File: config.mk
export PLATFORM = asap7
export DESIGN_NAME = tx_out
export DESIGN_NICKNAME = d
export VERILOG_FILES = /design/src/rtl/tx_out_pkg.sv /design/src/rtl/tx_out_baud_tick.sv /design/src/rtl/tx_out.sv
export SDC_FILE = /design/constraint.sdc
export NUM_CORES = 1
export LEC_CHECK = 0
export ABC_AREA = 1
export BUFFER_PORTS_ARGS = -buffer_cell BUFx2_ASAP7_75t_R
export CORE_MARGIN = 2.5
export CORE_UTILIZATION = 45
export CORNER = WC
export CTS_BUF_LIST = BUFx8_ASAP7_75t_R
export CTS_CLUSTER_SIZE = 14
export DETAILED_ROUTE_END_ITERATION = 8
export HOLD_SLACK_MARGIN = 8.0
export MAX_ROUTING_LAYER = M5
export RECOVER_POWER = 50
export SLEW_MARGIN = 20
export SYNTH_ARGS = -nofsm -noshare
export SYNTH_HDL_FRONTEND = slang
export SYNTH_SLANG_ARGS = --single-unit
File: constraint.sdc
# times in ps, capacitances in fF
create_clock -name CLK -period 675 [get_ports CLK]
set_input_delay 67.5 -clock CLK [delete_from_list [all_inputs] [get_ports CLK]]
set_output_delay 67.5 -clock CLK [all_outputs]
set_load 2 [all_outputs]
File: src/rtl/tx_out_pkg.sv
// Shared definitions for the tx_out serial transmitter.
// Optional even-parity bit is compiled in with `define TX_OUT_PARITY_EN.
package tx_out_pkg;

    typedef enum logic [2:0] {
        ST_IDLE,
        ST_START,
        ST_DATA,
`ifdef TX_OUT_PARITY_EN
        ST_PARITY,
`endif
        ST_STOP
    } tx_state_t;

    localparam int DATA_BITS = 8;
`ifdef TX_OUT_PARITY_EN
    localparam int FRAME_BITS = 11;
`else
    localparam int FRAME_BITS = 10;
`endif
    localparam logic [15:0] DIV_MIN = 16'd2;

    // A divisor below 2 would collapse the bit period; force the minimum.
    function automatic logic [15:0] clamp_div(input logic [15:0] div);
        return (div < DIV_MIN) ? DIV_MIN : div;
    endfunction

endpackage

File: src/rtl/tx_out_baud_tick.sv
// baud_tick: loadable down-counter, one-cycle tick on the last clock of each bit period.
module baud_tick (
    input  logic        CLK,
    input  logic        RESET,
    input  logic        load,
    input  logic        en,
    input  logic [15:0] div,
    output logic        tick
);

    logic [15:0] cnt;

    assign tick = en && (cnt == 16'd0);

    always_ff @(posedge CLK or posedge RESET) begin
        if (RESET) begin
            cnt <= 16'd0;
        end else if (load || tick) begin
            cnt <= div - 16'd1;
        end else if (en) begin
            cnt <= cnt - 16'd1;
        end
    end

endmodule

File: src/rtl/tx_out.sv
// tx_out: processor-port UART transmitter (8N1, or 8E1 with `define TX_OUT_PARITY_EN).
// Divisor register is writable at any time; it is latched per frame at the start bit.
module tx_out
    import tx_out_pkg::*;
#(
    parameter logic [15:0] TX_PORT_ADDR   = 16'h0000,
    parameter logic [15:0] CTRL_PORT_ADDR = 16'h0001,
    parameter int          BAUD_DIV       = 868
) (
    input  logic        CLK,
    input  logic        RESET,
    input  logic [15:0] PORT_ID,
    input  logic [15:0] OUT_PORT,
    input  logic        WRITE_STROBE,
    input  logic        INTERRUPT_ACK,
    output logic        TX,
    output logic        TXRDY,
    output logic        INTERRUPT
);

    localparam logic [15:0] DIV_RESET = clamp_div(16'(BAUD_DIV));

    tx_state_t   state;
    logic [15:0] div_reg;
    logic [15:0] div_lat;
    logic [7:0]  shift;
    logic [2:0]  bit_cnt;
    logic        tx_wr;
    logic        ctrl_wr;
    logic        tick;
    logic        frame_done;
    logic [15:0] tick_div;
`ifdef TX_OUT_PARITY_EN
    logic        par_bit;
`endif

    assign tx_wr      = WRITE_STROBE && (PORT_ID == TX_PORT_ADDR) && (state == ST_IDLE);
    assign ctrl_wr    = WRITE_STROBE && (PORT_ID == CTRL_PORT_ADDR);
    assign frame_done = (state == ST_STOP) && tick;
    // The live register seeds the first bit; the latched copy times the rest of the frame.
    assign tick_div   = (state == ST_IDLE) ? div_reg : div_lat;

    baud_tick u_baud_tick (
        .CLK   (CLK),
        .RESET (RESET),
        .load  (tx_wr),
        .en    (state != ST_IDLE),
        .div   (tick_div),
        .tick  (tick)
    );

    always_ff @(posedge CLK or posedge RESET) begin
        if (RESET) begin
            state     <= ST_IDLE;
            TX        <= 1'b1;
            TXRDY     <= 1'b1;
            INTERRUPT <= 1'b0;
            div_reg   <= DIV_RESET;
            div_lat   <= DIV_RESET;
            shift     <= 8'd0;
            bit_cnt   <= 3'd0;
`ifdef TX_OUT_PARITY_EN
            par_bit   <= 1'b0;
`endif
        end else begin
            if (ctrl_wr)
                div_reg <= clamp_div(OUT_PORT);

            // Frame completion outranks a coincident acknowledge.
            if (frame_done)
                INTERRUPT <= 1'b1;
            else if (INTERRUPT_ACK)
                INTERRUPT <= 1'b0;

            case (state)
                ST_IDLE: begin
                    if (tx_wr) begin
                        state   <= ST_START;
                        TX      <= 1'b0;
                        TXRDY   <= 1'b0;
                        shift   <= OUT_PORT[7:0];
                        div_lat <= div_reg;
                        bit_cnt <= 3'd0;
`ifdef TX_OUT_PARITY_EN
                        par_bit <= ^OUT_PORT[7:0];
`endif
                    end
                end
                ST_START: begin
                    if (tick) begin
                        state <= ST_DATA;
                        TX    <= shift[0];
                        shift <= shift >> 1;
                    end
                end
                ST_DATA: begin
                    if (tick) begin
                        if (bit_cnt == 3'(DATA_BITS - 1)) begin
`ifdef TX_OUT_PARITY_EN
                            state <= ST_PARITY;
                            TX    <= par_bit;
`else
                            state <= ST_STOP;
                            TX    <= 1'b1;
`endif
                        end else begin
                            bit_cnt <= bit_cnt + 3'd1;
                            TX      <= shift[0];
                            shift   <= shift >> 1;
                        end
                    end
                end
`ifdef TX_OUT_PARITY_EN
                ST_PARITY: begin
                    if (tick) begin
                        state <= ST_STOP;
                        TX    <= 1'b1;
                    end
                end
`endif
                ST_STOP: begin
                    if (tick) begin
                        state <= ST_IDLE;
                        TXRDY <= 1'b1;
                    end
                end
                default: begin
                    state <= ST_IDLE;
                    TX    <= 1'b1;
                    TXRDY <= 1'b1;
                end
            endcase
        end
    end

endmodule

==> results.sh, run 1 <==
export IMPL_status="finished, violations left"
export IMPL_violations="slew limit"
export IMPL_vias=4370
export IMPL_die_w_um=17.0
export IMPL_antenna_cells=0
export IMPL_fin_tns_setup_ps=0
export IMPL_powerDensity_nw_per_um2=2130
export IMPL_whs_ps=21.1
export IMPL_cap_violations=0
export IMPL_clk_latency_ps=77
export IMPL_worst_pin_slew_ps=551
export IMPL_dp_slack_ps=32.5
export IMPL_synthFlopType="DFFASRHQNx1"
export IMPL_firstDrtPassIters=4
export IMPL_drt_iter0_drc=74
export IMPL_fin_worst_skew_ps=4.33
export IMPL_end_kind="flip-flop"
export IMPL_avgRoutedWirePerCell_um=1.93
export IMPL_synth_top_area_share_pct=37.5
export IMPL_synth_common_cells="NOR2x1 (76), AO21x1 (72), DFFASRHQNx1 (64)"
export IMPL_num_rows=43
export IMPL_area_growth_pct=15.2
export IMPL_synthTopCellsByArea="DFFASRHQNx1 (37%), NOR2x1 (10%), AO21x1 (9.7%)"
export IMPL_clk_path_buf_depth=2
export IMPL_grt_pass1_vias=4160
export IMPL_fin_crit_ps=650
export IMPL_yosys_area_top_type="DFFASRHQNx1"
export IMPL_drc=0
export IMPL_cts_setup_buffers=0
export IMPL_hold_path_class="input port to flip-flop"
export IMPL_grt_pass1_wl_um=2130
export IMPL_fin_ws_ps=24.7
export IMPL_crit_fanout=14
export IMPL_cp_arrival_ps=697
export IMPL_cts_hold_buf=0
export IMPL_clkTransAtPathRegs_ps=25
export IMPL_hpwl_um=1000
export IMPL_htree_levels=3
export IMPL_viasPerCell=6.42
export IMPL_yosysMostFrequentCell="NOR2x1"
export IMPL_coreArea_um2=139
export IMPL_portBuffers=38
export IMPL_post_synth_cell_area_avg_um2=0.135
export IMPL_postSynthRegisterBits=64
export IMPL_syn_instance_count=481
export IMPL_cp_required_ps=721
export IMPL_yosysSeqAreaShare_pct=37.5
export IMPL_grt_start_max_net_pins=38
export IMPL_drv_slew=38
export IMPL_grtUsageTotal_pct=7.53
export IMPL_gp_congestion=0.591
export IMPL_final_nets=626
export IMPL_cts_sinks=64
export IMPL_overflow=0
export IMPL_peakVddDrop_v=0.000859
export IMPL_cts_buffers=9
export IMPL_cts_tree="done"
export IMPL_rsz0062_at_grt="no"
export IMPL_cts_root_buf="BUFx8"
export IMPL_critPathKind="flip-flop to flip-flop"
export IMPL_slew_headroom_pct=-72.3
export IMPL_wirelength_um=1310
export IMPL_drive_gt1_share_pct=23.2
export IMPL_yosysUniqueCellTypes=34
export IMPL_start_util_pct=46.8
export IMPL_die_h_um=17.0
export IMPL_fillers=767
export IMPL_synth_async_reset_ratio_pct=100
export IMPL_final_util_pct=53.9
export IMPL_setup_viol=0
export IMPL_antenna_left=0
export IMPL_fin_crit_sh_pct=96.3
export IMPL_fmax_mhz=1540
export IMPL_yosys_warnings=1
export IMPL_p_leak_nw=827
export IMPL_syn_area_um2=64.8
export IMPL_ios=39
export IMPL_die_area_um2=289
export IMPL_worst_setup_path_start_kind="flip-flop"
export IMPL_hold_viol=0
export IMPL_cts_resized=0
## placed cells by master (no fill, tap or decap), types with 12 or more instances in the layout
master / n
AND2x2: 20
NAND2x2: 15
AOI21x1: 12
OAI21x1: 28
AO21x1: 72
AND3x1: 13
NAND3x1: 13
BUFx2: 51
NAND2x1: 45
NOR2x1: 76
INVx1: 45
TIEHIx1: 64
DFFASRHQNx1: 64
## routing by layer
metal | track usage, % | vias to the layer above | wire length (um) | part of all wire, %
M1 | - | 1720 | - | -
M2 | 12.7 | 2428 | 521 | 40
M6 | - | 0 | 0 | 0
M7 | - | - | 0 | 0
M5 | 2.06 | 0 | 43 | 3.3
M4 | 2.13 | 38 | 109 | 8.3
M3 | 11.3 | 184 | 638 | 49
## layout make-up
class / count / area [um^2] / area share, %
Tie cell: 64 / 2.80 / 3.75
Tap cell: 86 / 2.51 / 3.36
Timing Repair Buffer: 55 / 4.10 / 5.49
Inverter: 52 / 2.39 / 3.20
Sequential cell: 64 / 24.3 / 32.5
Clock buffer: 9 / 1.57 / 2.11
Clock inverter: 7 / 1.08 / 1.45
Multi-Input combinational cell: 344 / 35.9 / 48.1
## worst paths after layout
path / to / from / slack (ps) / cells past startpoint
hold / removal: div_reg[8]$_DFFE_PP1P_ / OUT_PORT[8] / 21 / 2
hold reg to reg: shift[7]$_DFFE_PP0P_ / shift[7]$_DFFE_PP0P_ / 87 / 1
setup reg to reg: u_baud_tick.cnt[11]$_DFFE_PP0P_ / u_baud_tick.cnt[14]$_DFFE_PP0P_ / 25 / 13
min in group asynchronous: shift[0]$_DFFE_PP0P_ / RESET / 140 / 2
setup / recovery: u_baud_tick.cnt[11]$_DFFE_PP0P_ / u_baud_tick.cnt[14]$_DFFE_PP0P_ / 25 / 13
max in group asynchronous: TXRDY$_DFFE_PP1P_ / RESET / 208 / 3
## per-stage QoR
step           std cells  area (um^2)  power, mW
3_5_place_dp         665         72.1     0.0810
4_1_cts              681         74.7      0.160
5_1_grt              681         74.6      0.164
6_report             681         74.6      0.159
2_1_floorplan        544         67.5     0.0768
3_3_place_gp         665         72.1     0.0809
## logic make-up after synthesis
logic type	synth area share, %
flip-flops	37.5
other	0.0675
XOR/XNOR	0.248
buffers and inverters	7.00
AO/OA/AOI/OAI	20.8
AND/OR/NAND/NOR	34.4
## power by group
group | switching [mW] | total [mW] | internal [mW]
Clock | 0.0396 | 0.0797 | 0.0401
Combinational | 0.00706 | 0.0117 | 0.00400
Sequential | 0.000360 | 0.0677 | 0.0672
## worst max-delay path: stages, from the launching register on
cell	delay, ps
DFFASRHQNx1	112
NAND2x1	38
NOR2x1	33
NAND2x1	44
INVx1	31
NAND2x2	89
BUFx2	72
NAND3x2	22
NAND2x2	34
NAND2x1	29
NOR2x2	24
AND3x2	48
OAI21x1	17
OAI21x1	21
Power figures use the tool's default switching activity.
==> inputs of run 2 (changes only) <==
--- a/config.mk
+++ b/config.mk
@@ -7,6 +7,8 @@
 export LEC_CHECK = 0
 export ABC_AREA = 1
 export BUFFER_PORTS_ARGS = -buffer_cell BUFx2_ASAP7_75t_R
+export CELL_PAD_IN_SITES_DETAIL_PLACEMENT = 0
+export CELL_PAD_IN_SITES_GLOBAL_PLACEMENT = 1
 export CORE_MARGIN = 2.5
 export CORE_UTILIZATION = 45
 export CORNER = WC
@@ -15,6 +17,7 @@
 export DETAILED_ROUTE_END_ITERATION = 8
 export HOLD_SLACK_MARGIN = 8.0
 export MAX_ROUTING_LAYER = M5
+export PLACE_DENSITY_LB_ADDON = 0.1
 export RECOVER_POWER = 50
 export SLEW_MARGIN = 20
 export SYNTH_ARGS = -nofsm -noshare
==> results.sh, run 2 (synthesized netlist as in run 1, its figures left out) <==
export IMPL_critPathMaxStageDelay_ps=106
export IMPL_clk_path_buf_depth=2
export IMPL_dp_slack_ps=18.8
export IMPL_final_nets=630
export IMPL_overflow=0
export IMPL_finalPower_uw=159
export IMPL_gp_congestion=0.591
export IMPL_final_area_um2=74.8
export IMPL_antenna_cells=0
export IMPL_num_rows=43
export IMPL_grtUsageTotal_pct=7.59
export IMPL_fin_crit_sh_pct=92.6
export IMPL_wirelength_um=1320
export IMPL_area_growth_pct=15.5
export IMPL_drc=0
export IMPL_grt_pass1_wl_um=2130
export IMPL_cp_arrival_ps=693
export IMPL_hpwl_um=1020
export IMPL_firstDrtPassIters=3
export IMPL_crit_slowest_cell="DFFASRHQNx1"
export IMPL_cts_buffers=9
export IMPL_grt_pass1_vias=4155
export IMPL_final_util_pct=54.0
export IMPL_slew_headroom_pct=-83.3
export IMPL_worst_pin_slew_ps=587
export IMPL_vias=4474
export IMPL_place_area_um2=72.0
export IMPL_end_kind="flip-flop"
export IMPL_avgRoutedWirePerCell_um=1.93
export IMPL_cap_violations=0
export IMPL_crit_fanout=19
export IMPL_drt_iter0_drc=136
export IMPL_antenna_left=0
export IMPL_ios=39
export IMPL_fin_ws_ps=49.9
export IMPL_die_h_um=17.0
export IMPL_worst_setup_path_start_kind="flip-flop"
export IMPL_peakVddDrop_v=0.000973
export IMPL_powerDensity_nw_per_um2=2130
export IMPL_portBuffers=38
export IMPL_drive_gt1_share_pct=23.7
export IMPL_cp_cell_sequence="NAND2x2, BUFx2, INVx2, AO21x1, OAI21x1, AOI22x1, NAND3x1, NOR2x1, NOR2x1, AOI22x1"
export IMPL_setup_viol=0
export IMPL_die_w_um=17.0
export IMPL_grt_start_max_net_pins=41
export IMPL_htree_levels=3
export IMPL_cts_tree="done"
export IMPL_cts_sinks=64
export IMPL_fin_tns_setup_ps=0
export IMPL_fin_worst_skew_ps=4.46
export IMPL_fin_cells=685
export IMPL_start_util_pct=46.8
export IMPL_layout_cells_most_common="NOR2x1"
export IMPL_hold_path_class="input port to flip-flop"
export IMPL_die_area_um2=289
export IMPL_cp_required_ps=743
export IMPL_fin_crit_ps=625
export IMPL_whs_ps=21.2
export IMPL_drv_slew=41
export IMPL_rsz0062_at_grt="no"
export IMPL_critPathKind="flip-flop to flip-flop"
export IMPL_fmax_mhz=1600
export IMPL_viasPerCell=6.53
export IMPL_layout_common_cells="NOR2x1 (76), AO21x1 (72), DFFASRHQNx1 (64), TIEHIx1 (64), BUFx2 (51)"
export IMPL_hold_viol=0
export IMPL_p_leak_nw=845
export IMPL_violations="slew limit"
export IMPL_cts_root_buf="BUFx8"
export IMPL_clk_latency_ps=77
export IMPL_coreArea_um2=139
export IMPL_cts_resized=0
export IMPL_status="finished, violations left"
export IMPL_r2r_setup_slack_ps=50
export IMPL_clkTransAtPathRegs_ps=23
export IMPL_dp_cells=663
run 2: routing by layer:
layer	global-route usage [%]	part of all wire, %	vias to the layer above	wire [um]
M4	2.32	8.4	35	111
M5	2.45	4.1	0	54
M3	11.1	48	187	633
M6	-	0	0	0
M2	12.7	39	2525	521
M7	-	0	-	0
M1	-	-	1727	-
run 2: final cells by class:
type,count,area [um^2]
clock inverters,6,0.525
repair buffers,59,4.62
inverters,52,2.39
flip-flops and latches,64,24.3
tie cells,64,2.80
multi-input cells,344,35.9
fillers,759,63.8
clock buffers,10,1.75
well taps,86,2.51
run 2: critical path, delay by kind of cell, from the launching register on:
family                 cells  cell delay, ps
flip-flops                 1             106
buffers and inverters      2             156
AO/OA/AOI/OAI              4             144
AND/OR/NAND/NOR            4             203
run 2: what timing repair did:
item / 4_1_cts / 5_1_grt
setup buffers: 0 / 6
endpoints found under the setup margin: 0 / 3
hold buffers: 0 / 0
run 2: final timing paths:
check,startpoint,endpoint,cells past startpoint
setup / recovery,state[1]$_DFFE_PP0P_,u_baud_tick.cnt[9]$_DFFE_PP0P_,10
hold / removal,OUT_PORT[8],div_reg[8]$_DFFE_PP1P_,2
setup reg to reg,state[1]$_DFFE_PP0P_,u_baud_tick.cnt[9]$_DFFE_PP0P_,10
hold reg to reg,shift[7]$_DFFE_PP0P_,shift[7]$_DFFE_PP0P_,1
max in group asynchronous,RESET,div_lat[9]$_DFFE_PP1P_,3
min in group asynchronous,RESET,div_reg[14]$_DFFE_PP0P_,2
run 2: where the power goes:
part	switching [mW]	internal, mW	leakage [nW]
clock network	0.0371	0.0428	41.5
logic	0.00701	0.00398	632
registers	0.000395	0.0673	171
total	0.0445	0.114	845
